**src/rtl/fetch_sequencer_pkg.sv**
```systemverilog
// fetch_pkg: shared widths, opcode field position, HALT opcode and fetch state encoding
package fetch_pkg;
    localparam int PC_W = 8;
    localparam int INSTR_W = 16;
    localparam int OPC_MSB = 15;
    localparam int OPC_LSB = 12;
    localparam logic [OPC_MSB-OPC_LSB:0] HALT_OPCODE = 4'hF;
    typedef enum logic [1:0] {IDLE, REQ, HOLD, HALT} fetch_state_t;
endpackage

```
**src/rtl/fetch_sequencer_ir_buffer.sv**
```systemverilog
// fetch_ir_buffer: one-entry valid/ready register holding the fetched instruction and its pc
module fetch_ir_buffer
    import fetch_pkg::*;
(
    input  logic               clk,
    input  logic               rst,
    input  logic               load,
    input  logic               flush,
    input  logic               ready,
    input  logic [INSTR_W-1:0] load_instr,
    input  logic [PC_W-1:0]    load_pc,
    output logic               valid,
    output logic [INSTR_W-1:0] instr,
    output logic [PC_W-1:0]    pc
);
    always_ff @(posedge clk) begin
        if (rst) begin
            valid <= 1'b0;
            instr <= '0;
            pc    <= '0;
        end else if (flush) begin
            valid <= 1'b0;
        end else if (load) begin
            valid <= 1'b1;
            instr <= load_instr;
            pc    <= load_pc;
        end else if (valid && ready) begin
            valid <= 1'b0;
        end
    end
endmodule

```
**src/rtl/fetch_sequencer.sv**
```systemverilog
// fetch_sequencer: multi-cycle fetch controller owning the pc, with req/ack imem and valid/ready decode sides
// Optional HALT-opcode stop enabled by defining FETCH_HALT_EN.
module fetch_sequencer
    import fetch_pkg::*;
#(
    parameter logic [PC_W-1:0] RESET_PC = 8'h00
)(
    input  logic               clk,
    input  logic               rst,
    output logic               imem_req,
    output logic [PC_W-1:0]    imem_addr,
    input  logic               imem_ack,
    input  logic [INSTR_W-1:0] imem_rdata,
    input  logic               stall,
    input  logic               redirect_valid,
    input  logic [PC_W-1:0]    redirect_pc,
    output logic               ir_valid,
    input  logic               ir_ready,
    output logic [INSTR_W-1:0] ir_instr,
    output logic [PC_W-1:0]    ir_pc,
    output logic               halted
);
    fetch_state_t state, state_nxt;
    logic [PC_W-1:0] pc, pc_nxt;
    logic capture, consume, halt_instr;

    assign imem_req  = state == REQ;
    assign imem_addr = pc;
    // a redirect in the same cycle as an ack discards the returned word
    assign capture   = imem_req && imem_ack && !redirect_valid;
    assign consume   = ir_valid && ir_ready;

`ifdef FETCH_HALT_EN
    assign halt_instr = ir_instr[OPC_MSB:OPC_LSB] == HALT_OPCODE;
    assign halted     = state == HALT;
`else
    assign halt_instr = 1'b0;
    assign halted     = 1'b0;
`endif

    fetch_ir_buffer u_buf (
        .clk       (clk),
        .rst       (rst),
        .load      (capture),
        .flush     (redirect_valid),
        .ready     (ir_ready),
        .load_instr(imem_rdata),
        .load_pc   (pc),
        .valid     (ir_valid),
        .instr     (ir_instr),
        .pc        (ir_pc)
    );

    always_ff @(posedge clk) begin
        if (rst) begin
            state <= IDLE;
            pc    <= RESET_PC;
        end else begin
            state <= state_nxt;
            pc    <= pc_nxt;
        end
    end

    always_comb begin
        state_nxt = state;
        pc_nxt    = capture ? pc + 1'b1 : pc;
        if (redirect_valid) begin
            state_nxt = IDLE;
            pc_nxt    = redirect_pc;
        end else begin
            case (state)
                IDLE:    state_nxt = stall ? IDLE : REQ;
                REQ:     state_nxt = imem_ack ? HOLD : REQ;
                HOLD:    state_nxt = !consume ? HOLD : halt_instr ? HALT : stall ? IDLE : REQ;
                HALT:    state_nxt = HALT;
                default: state_nxt = IDLE;
            endcase
        end
    end
endmodule

```
**config.mk**
```make
export PLATFORM = asap7
export DESIGN_NAME = fetch_sequencer
export DESIGN_NICKNAME = d
export VERILOG_FILES = /design/src/rtl/fetch_sequencer_pkg.sv /design/src/rtl/fetch_sequencer_ir_buffer.sv /design/src/rtl/fetch_sequencer.sv
export SDC_FILE = /design/constraint.sdc
export NUM_CORES = 1
export LEC_CHECK = 0
export ABC_AREA = 1
export BUFFER_PORTS_ARGS = -buffer_cell BUFx2_ASAP7_75t_R
export CAP_MARGIN = 10
export CORE_UTILIZATION = 40
export CORNER = BC
export DETAILED_ROUTE_END_ITERATION = 12
export GPL_ROUTABILITY_DRIVEN = 0
export HOLD_SLACK_MARGIN = 10.0
export PLACE_DENSITY = 0.66
export SETUP_SLACK_MARGIN = 10.0
export SLEW_MARGIN = 20
export SYNTH_ARGS = -nofsm -noshare
export SYNTH_HDL_FRONTEND = slang
export SYNTH_SLANG_ARGS = --single-unit
```
**constraint.sdc**
```tcl
# times in ps, capacitances in fF
create_clock -name clk -period 420 [get_ports clk]
set_input_delay 84 -clock clk [delete_from_list [all_inputs] [get_ports clk]]
set_output_delay 84 -clock clk [all_outputs]
set_load 1 [all_outputs]
```
==> results of run 1 <==
[stage by stage]
step                total power [mW]  cells  instance area [sq um]
CTS                            0.249    333                   32.4
floorplan                      0.161    217                   26.6
detailed placement             0.172    325                   31.7
global placement               0.172    325                   31.7
global route                   0.254    333                   32.4
finish                         0.246    333                   32.4
[cells by family after synthesis]
logic type             share of synthesized area [%]
AOI/OAI and AO/OA                               22.0
and+or+nand+nor                                 28.3
buffers and inverters                           11.1
other                                          0.164
DFF                                             38.4
[cell usage in the layout, fill, tap and decap left out, drive strengths merged, types with 4 or more instances in the layout]
master,count
BUF,71
AND2,21
OA21,25
AOI211,7
NAND2,14
NOR2,32
AOI21,10
OAI21,5
NAND3,4
INV,40
DFFHQN,35
[cells in the mapped netlist]
cell type,n
DFFHQNx1,35
AOI22x1,1
BUFx3,4
INVx1,39
BUFx2,6
NAND3x1,3
BUFx4f,1
TIELOx1,1
AOI211x1,7
NOR2x2,2
NAND3x2,1
NOR3x1,2
AND3x1,1
OR2x2,2
OAI21x1,5
AOI21x1,10
OA21x2,25
AO21x1,2
BUFx6f,2
AND2x2,21
INVx2,1
OR4x1,2
NOR2x1,30
NAND2x1,14
[per-layer routing]
layer  GRT usage, %  wire length [um]  part of all wire [%]  up-vias
M7                0                 0                     0        -
M6                0                 0                     0        0
M5             2.23                27                   5.9        0
M4             3.71                54                    12       36
M3             10.1               192                    42       93
M2             12.4               184                    40      881
M1                -                 -                     -      777
[how the worst max path moves through the flow]
stage                   startpoint         endpoint  slack (ps)  depth (start not counted)
floorplan                      rst  u_buf.instr[10]         234                          4
global placement    redirect_valid  u_buf.instr[13]         149                          4
detailed placement  redirect_valid   u_buf.instr[8]         147                          4
CTS                 redirect_valid   u_buf.instr[8]         195                          4
global route              state[0]   u_buf.instr[4]         184                          5
finish              redirect_valid  u_buf.instr[10]         186                          4
[power by group through the flow]
stage	clock [mW]	combinational [mW]	sequential, mW
2_1_floorplan	0	0.0242	0.137
3_3_place_gp	0	0.0329	0.139
3_5_place_dp	0	0.0330	0.139
4_1_cts	0.0814	0.0331	0.134
5_1_grt	0.0856	0.0344	0.134
6_report	0.0792	0.0327	0.134
[flip-flops by register name, summed over array words and instances (netlist names)]
name	cells
u_buf.instr	16
imem_addr	8
state	2
u_buf.pc	8
u_buf.valid	1
[final cells by class]
class	count	area, sq um
repair buffers	63	4.59
flip-flops and latches	35	10.2
inverters	40	1.76
fillers	373	31.0
well taps	58	1.69
clock buffers	8	0.744
tie cells	1	0.0437
multi-input cells	128	13.4
==> impl_metrics.ini, run 1 <==
[run_status]
outcome = complete, no violations

[worst_setup_path]
r2r_cells = 5
cp_max_fo = 55
crit_path_start_kind = input port
reg2reg_setup_slack_ps = 192
cp-end-kind = register
path_delay_family = simple AND/OR/NAND/NOR gates
crit_type = input port to register
path_cells = BUFx2 -> NOR2x2 -> AND2x2 -> OA21x2
slowest_delay_ps = 76
rr_startpoint = state[0]
cp_slowest_cell = NOR2x2
required_ps = 457
r2r-end = u_buf.instr[10]
timing.critical_path.buf_inv = 1
arrival_ps = 272

[route]
wl_per_cell_um = 1.38
drt_iter0_drc = 23
dr.pass1.iters = 2
drcViolationCount = 0
route.vias.total = 1787
ant_nets = 0
routed_wl_um = 459
viasPerCell = 5.37

[place]
io_buffers = 63
hpwlAfterDp_um = 348
dp_slack_ps = 147

[power_and_ir_drop]
combPwrFrac_pct = 13.3
p_clk_share_pct = 32.2
p_switching_uw = 62.2
intPower_uw = 184
sequentialPowerShare_pct = 54.5
ir_drop_mv = 1.56
p_sw_share_pct = 25.3
leakagePower_nw = 19.3
powerDensity_mw_per_mm2 = 7590

[sta]
tns_ps = 0
skew_ps = 2.41
period_needed_ps = 234
hold_viol_final = 0
rsz0062_at_grt = false
timing.final.ws_setup_ps = 186
finalCritPeriodShare_pct = 55.8
fmax_mhz = 4270
hold_ws_ps = 45.5
max-slew-margin-rel_pct = 38.0
tightest_slew_ps = 198
drv_slew = 0
setup_viol = 0

[die]
fp-row-count = 29
start_util_pct = 41.9
die_area_sq_um = 103
die_h_um = 10.2
io_pins = 65
die_w_um = 10.2
coreArea_sq_um = 63.4

[clock_tree]
ctsHoldBuffers = 0
cts_buffers = 5
post-cts-setup-buffers = 0
cts_tree = done
cts_sinks = 35
clk_path_buf_depth = 2
clk_pin_slew_worst_paths_ps = 23
cts_root_buf = BUFx2
cts_max_level = 2
post_cts_resized = 0
worstSkewPairLatency_ps = 37

[global_routing]
grt_pass1_wl_um = 751
grt.overflow.total = 0
grt_max_degree = 56
grt_pass1_vias = 1761
grt_util_all_layers_pct = 5.75

[cells_and_area]
final_util_pct = 51.1
antenna_cells = 0
final_nets = 304
synthToLayoutAreaGrowth_pct = 21.9
drive_gt1_share_pct = 44.7

[job]
cap_violations = 0

[logic_synthesis]
yosysTopAreaCell = DFFHQNx1
yosys_warnings = 1
postSynthAreaPerCell_sq_um = 0.123
ys_types = 24
synth_seq_cells = 35
synth_top_area_share_pct = 38.4
netlist_top_cells_area = DFFHQNx1 38%, NOR2x1 9.9%, OA21x2 9.6%, AND2x2 6.9%, INVx1 6.4%
ys_seq_area_share_pct = 38.4
synth_cells = 217
synth_fp_nets = 247
syn_area_sq_um = 26.6

[worst_hold_path]
hold_depth = 1
hp-class = register to register
hold_start = imem_addr[7]
whs_endpoint = u_buf.pc[7]
Note: power is estimated with default switching activity, not from simulation.
==> run 2: changes to the inputs <==
Settings changed: ABC_AREA 1 to 0, PLACE_DENSITY 0.66 to 0.67.
Clock period 420 ps to 220 ps, I/O delays scaled along.
==> impl_metrics.ini, run 2 <==
[logic_synthesis]
ys_async_sr_fraction_pct = 0
ys_types = 32
synth_commonest_cells = 39 x INVx1, 35 x DFFHQNx1, 24 x OA211x2
ys_seq_area_share_pct = 43.8
synth_comb_area_leader = compound AO/OA/AOI/OAI gates
synth.most_common_cell = INVx1
synth-compound-area-share_pct = 21.6
synth_cells = 181
synth_top_area_share_pct = 43.8
synthAdderAreaFrac_pct = 0
synth_xor_area_share_pct = 2.06
ys.flop_type = DFFHQNx1
synth_seq_cells = 35
synthSimpleGateAreaFrac_pct = 20.6
yosys_warnings = 1
yosysTopAreaCell = DFFHQNx1
postSynthAreaPerCell_sq_um = 0.129
synth_fp_nets = 211
netlist_top_cells_area = DFFHQNx1 44%, OA211x2 12%, INVx1 7.3%, OR2x4 4.0%, NAND2x1 3.4%
syn_area_sq_um = 23.3

[sta]
tns_ps = 0
skew_ps = 3.62
hold_viol_final = 0
finalCritPeriodShare_pct = 90.2
drv_slew = 0
tightest_slew_ps = 72.5
max-slew-margin-rel_pct = 77.3
fmax_mhz = 5040
rsz0062_at_grt = false
setup_viol = 0
period_needed_ps = 199

[clock_tree]
cts_root_buf = BUFx2
clk_pin_slew_worst_paths_ps = 24
cts_sinks = 35
post_cts_resized = 0
ctsHoldBuffers = 0
clk_path_buf_depth = 2
cts_max_level = 2
post-cts-setup-buffers = 0
cts_tree = done
worstSkewPairLatency_ps = 38
cts_buffers = 5

[place]
io_buffers = 63
hpwlAfterDp_um = 370

[power_and_ir_drop]
ir_drop_mv = 2.55
p_switching_uw = 113
finalPower_uw = 453
sequentialPowerShare_pct = 56.5
leakagePower_nw = 20.0
combPwrFrac_pct = 13.0
powerDensity_mw_per_mm2 = 15200
p_clk_share_pct = 30.6
p_sw_share_pct = 25.0
intPower_uw = 340

[worst_setup_path]
cp_max_fo = 6
crit_type = register to output pin
required_ps = 176
cp-end-kind = output pin
arrival_ps = 155
crit_path_start_kind = register

[cells_and_area]
largest_reg_flops = 16
nFillCells = 321
final_nets = 276
synthToLayoutAreaGrowth_pct = 27.9
final_cell_mix = 69 x BUFx2, 39 x INVx1, 35 x DFFHQNx1
drive_gt1_share_pct = 54.7
regMostFlops = u_buf.instr
mostFrequentLayoutCell = BUFx2
antenna_cells = 0

[die]
fp-row-count = 27
die_h_um = 9.64
die_area_sq_um = 92.9
coreArea_sq_um = 55.1
io_pins = 65
die_w_um = 9.64
start_util_pct = 42.3

[run_status]
outcome = complete, no violations

[route]
viasPerCell = 5.93
wl_per_cell_um = 1.57
drt_iter0_drc = 54
ant_nets = 0
route.vias.total = 1786
dr.pass1.iters = 4
drcViolationCount = 0
routed_wl_um = 474

[global_routing]
grt_max_degree = 19
grt_pass1_vias = 1707
grt_pass1_wl_um = 747
grt_util_all_layers_pct = 6.58
grt.overflow.total = 0

[job]
cap_violations = 0

[worst_hold_path]
hp-class = input port to register
run 2: cell families (layout without fill, tap and decap cells):
group                     after synthesis  in the layout
buffers and inverters                  51            117
and+or+nand+nor                        49             49
AOI/OAI and AO/OA                      42             42
DFF                                    35             35
xor gates and xnor gates                3              3
other                                   1              1
run 2: metrics by stage:
stage	cell area [sq um]	std cells	hold WS (ps)	utilization (%)	setup WS, ps
3_5_place_dp	29.2	293	51.2	52.9	25.3
6_report	29.8	301	15.5	54.1	21.5
2_1_floorplan	23.3	181	46.6	-	54.6
4_1_cts	29.8	301	15.3	54.1	21.4
3_3_place_gp	29.2	293	51.2	52.9	27.5
5_1_grt	29.8	301	12.9	54.1	15.2
run 2: metal layers:
metal	GRT usage (%)	wire, um
M7	0	0
M6	0	0
M5	2.41	23
M4	4.12	62
M3	11.9	209
M2	13.9	177
run 2: final timing paths:
kind	start	depth (start not counted)	endpoint	slack (ps)
worst max-delay path	state[0]	4	imem_req	21
worst min-delay path	redirect_pc[4]	2	imem_addr[4]	15
worst max register to register	state[1]	4	u_buf.instr[5]	31
worst min register to register	u_buf.instr[15]	2	u_buf.instr[15]	52
run 2: critical path: stages, from the launching register on:
cell and delay [ps]:
DFFHQNx1 54, INVx1 15, BUFx3 18, AND2x2 15, BUFx2 13
run 2: final cells by class:
cell class / instances / area (sq um) / area share (%)
timing repair buffer: 68 / 5.15 / 17.3
multi-input combinational: 94 / 10.3 / 34.6
sequential: 35 / 10.2 / 34.2
tie: 1 / 0.0437 / 0.147
clock buffer: 8 / 0.671 / 2.25
tap: 54 / 1.57 / 5.28
inverter: 41 / 1.87 / 6.26
run 2: power by group through the flow:
| stage | sequential (mW) | combinational (mW) | clock (mW) |
|---|---|---|---|
| after floorplan | 0.264 | 0.0354 | 0 |
| after global placement | 0.266 | 0.0589 | 0 |
| after detailed placement | 0.266 | 0.0592 | 0 |
| after CTS | 0.256 | 0.0594 | 0.141 |
| after global routing | 0.256 | 0.0618 | 0.149 |
| final | 0.256 | 0.0588 | 0.138 |
==> run 3: changes to the inputs <==
Settings changed: CORE_UTILIZATION 40 to 45, CTS_CLUSTER_DIAMETER set to 15, MAX_ROUTING_LAYER set to M5, PLACE_DENSITY 0.67 to 0.74.
==> impl_metrics.ini, run 3 (synthesis results as in run 2) <==
[place]
place_area_sq_um = 28.9
hpwlAfterDp_um = 369
io_buffers = 63

[sta]
hold_ws_ps = 16.8
hold_viol_final = 0
max-slew-margin-rel_pct = 80.4
fmax_mhz = 5130
tns_ps = 0
skew_ps = 3.27
rsz0062_at_grt = false
setup_viol = 0
drv_slew = 0
tightest_slew_ps = 62.9
period_needed_ps = 195
finalCritPeriodShare_pct = 88.6

[clock_tree]
cts_sinks = 35
clk_pin_slew_worst_paths_ps = 22
worstSkewPairLatency_ps = 38
cts_max_level = 2
cts_tree = done
cts_buffers = 5
cts_root_buf = BUFx2
ctsHoldBuffers = 0
post-cts-setup-buffers = 0
post_cts_resized = 0
clk_path_buf_depth = 2

[run_status]
outcome = complete, no violations

[route]
dr.pass1.iters = 4
routed_wl_um = 456
drcViolationCount = 0
m4_length_um = 35
ant_nets = 0
viasPerCell = 5.85
wl_m2_um = 183
top_layer = M5
wl_m3_um = 208
wl_per_cell_um = 1.53
route.vias.total = 1742
drt_iter0_drc = 40

[power_and_ir_drop]
p_clk_share_pct = 30.4
p_sw_share_pct = 24.7
sequentialPowerShare_pct = 56.8
p_switching_uw = 111
ir_drop_mv = 3.02
combPwrFrac_pct = 12.9
intPower_uw = 339
finalPower_uw = 450
leakagePower_nw = 19.7
powerDensity_mw_per_mm2 = 15200

[die]
die_h_um = 9.20
die_area_sq_um = 84.6
die_w_um = 9.20
start_util_pct = 46.6
fp-row-count = 26
io_pins = 65
coreArea_sq_um = 50.0

[cells_and_area]
mostFrequentLayoutCell = BUFx2
nFillCells = 292
regMostFlops = u_buf.instr
antenna_cells = 0
final_cell_mix = 69 x BUFx2, 39 x INVx1, 35 x DFFHQNx1
final_nets = 275
drive_gt1_share_pct = 54.5
largest_reg_flops = 16
synthToLayoutAreaGrowth_pct = 26.7
final_util_pct = 59.1
design_area_sq_um = 29.6

[worst_hold_path]
whs_endpoint = imem_addr[4]
hold_depth = 2
hold_start = redirect_pc[4]
hp-class = input port to register

[global_routing]
grt_max_degree = 24
grt.overflow.total = 0
grt_pass1_wl_um = 774
grt_util_all_layers_pct = 9.13
grt_pass1_vias = 1767

[worst_setup_path]
r2r_cells = 5
r2r-end = u_buf.pc[3]
rr_startpoint = state[0]
cp-end-kind = output pin
crit_path_start_kind = register
cp_max_fo = 7
arrival_ps = 151
reg2reg_setup_slack_ps = 31
required_ps = 176
crit_type = register to output pin

[job]
cap_violations = 0
## run 3: layout make-up
cell class	count	area (sq um)	area share (%)
tap	52	1.52	5.13
sequential	35	10.2	34.5
tie	1	0.0437	0.148
clock buffer	8	0.671	2.27
inverter	41	1.87	6.31
multi-input combinational	94	10.3	34.9
timing repair buffer	67	4.94	16.7
## run 3: worst max-delay path by stage
stage,endpoint,depth (start not counted),start
floorplan,u_buf.pc[0],5,state[0]
global placement,u_buf.instr[2],5,imem_ack
detailed placement,u_buf.instr[5],5,imem_ack
CTS,imem_req,3,state[0]
global route,imem_req,3,state[0]
finish,imem_req,3,state[0]
## run 3: metrics by stage
step | setup WS [ps] | std cells
2_1_floorplan | 54.6 | 181
3_3_place_gp | 27.7 | 290
3_5_place_dp | 25.5 | 290
4_1_cts | 23.9 | 298
5_1_grt | 17.9 | 298
6_report | 25.2 | 298
## run 3: critical path: stages, from the launching register on
cell and delay, ps:
DFFHQNx1 53, INVx1 27, AND2x2 20, BUFx2 13
## run 3: layer usage
metal,vias to the layer above,track usage [%]
M5,0,2.83
M1,722,-
M4,37,2.95
M3,102,13.5
M2,881,15.0
M6,0,-
M7,-,-
## run 3: power by group through the flow
stage	logic, mW	registers, mW	clock network [mW]
2_1_floorplan	0.0354	0.264	0
3_3_place_gp	0.0578	0.265	0
3_5_place_dp	0.0583	0.265	0
4_1_cts	0.0585	0.256	0.138
5_1_grt	0.0611	0.256	0.144
6_report	0.0580	0.256	0.137
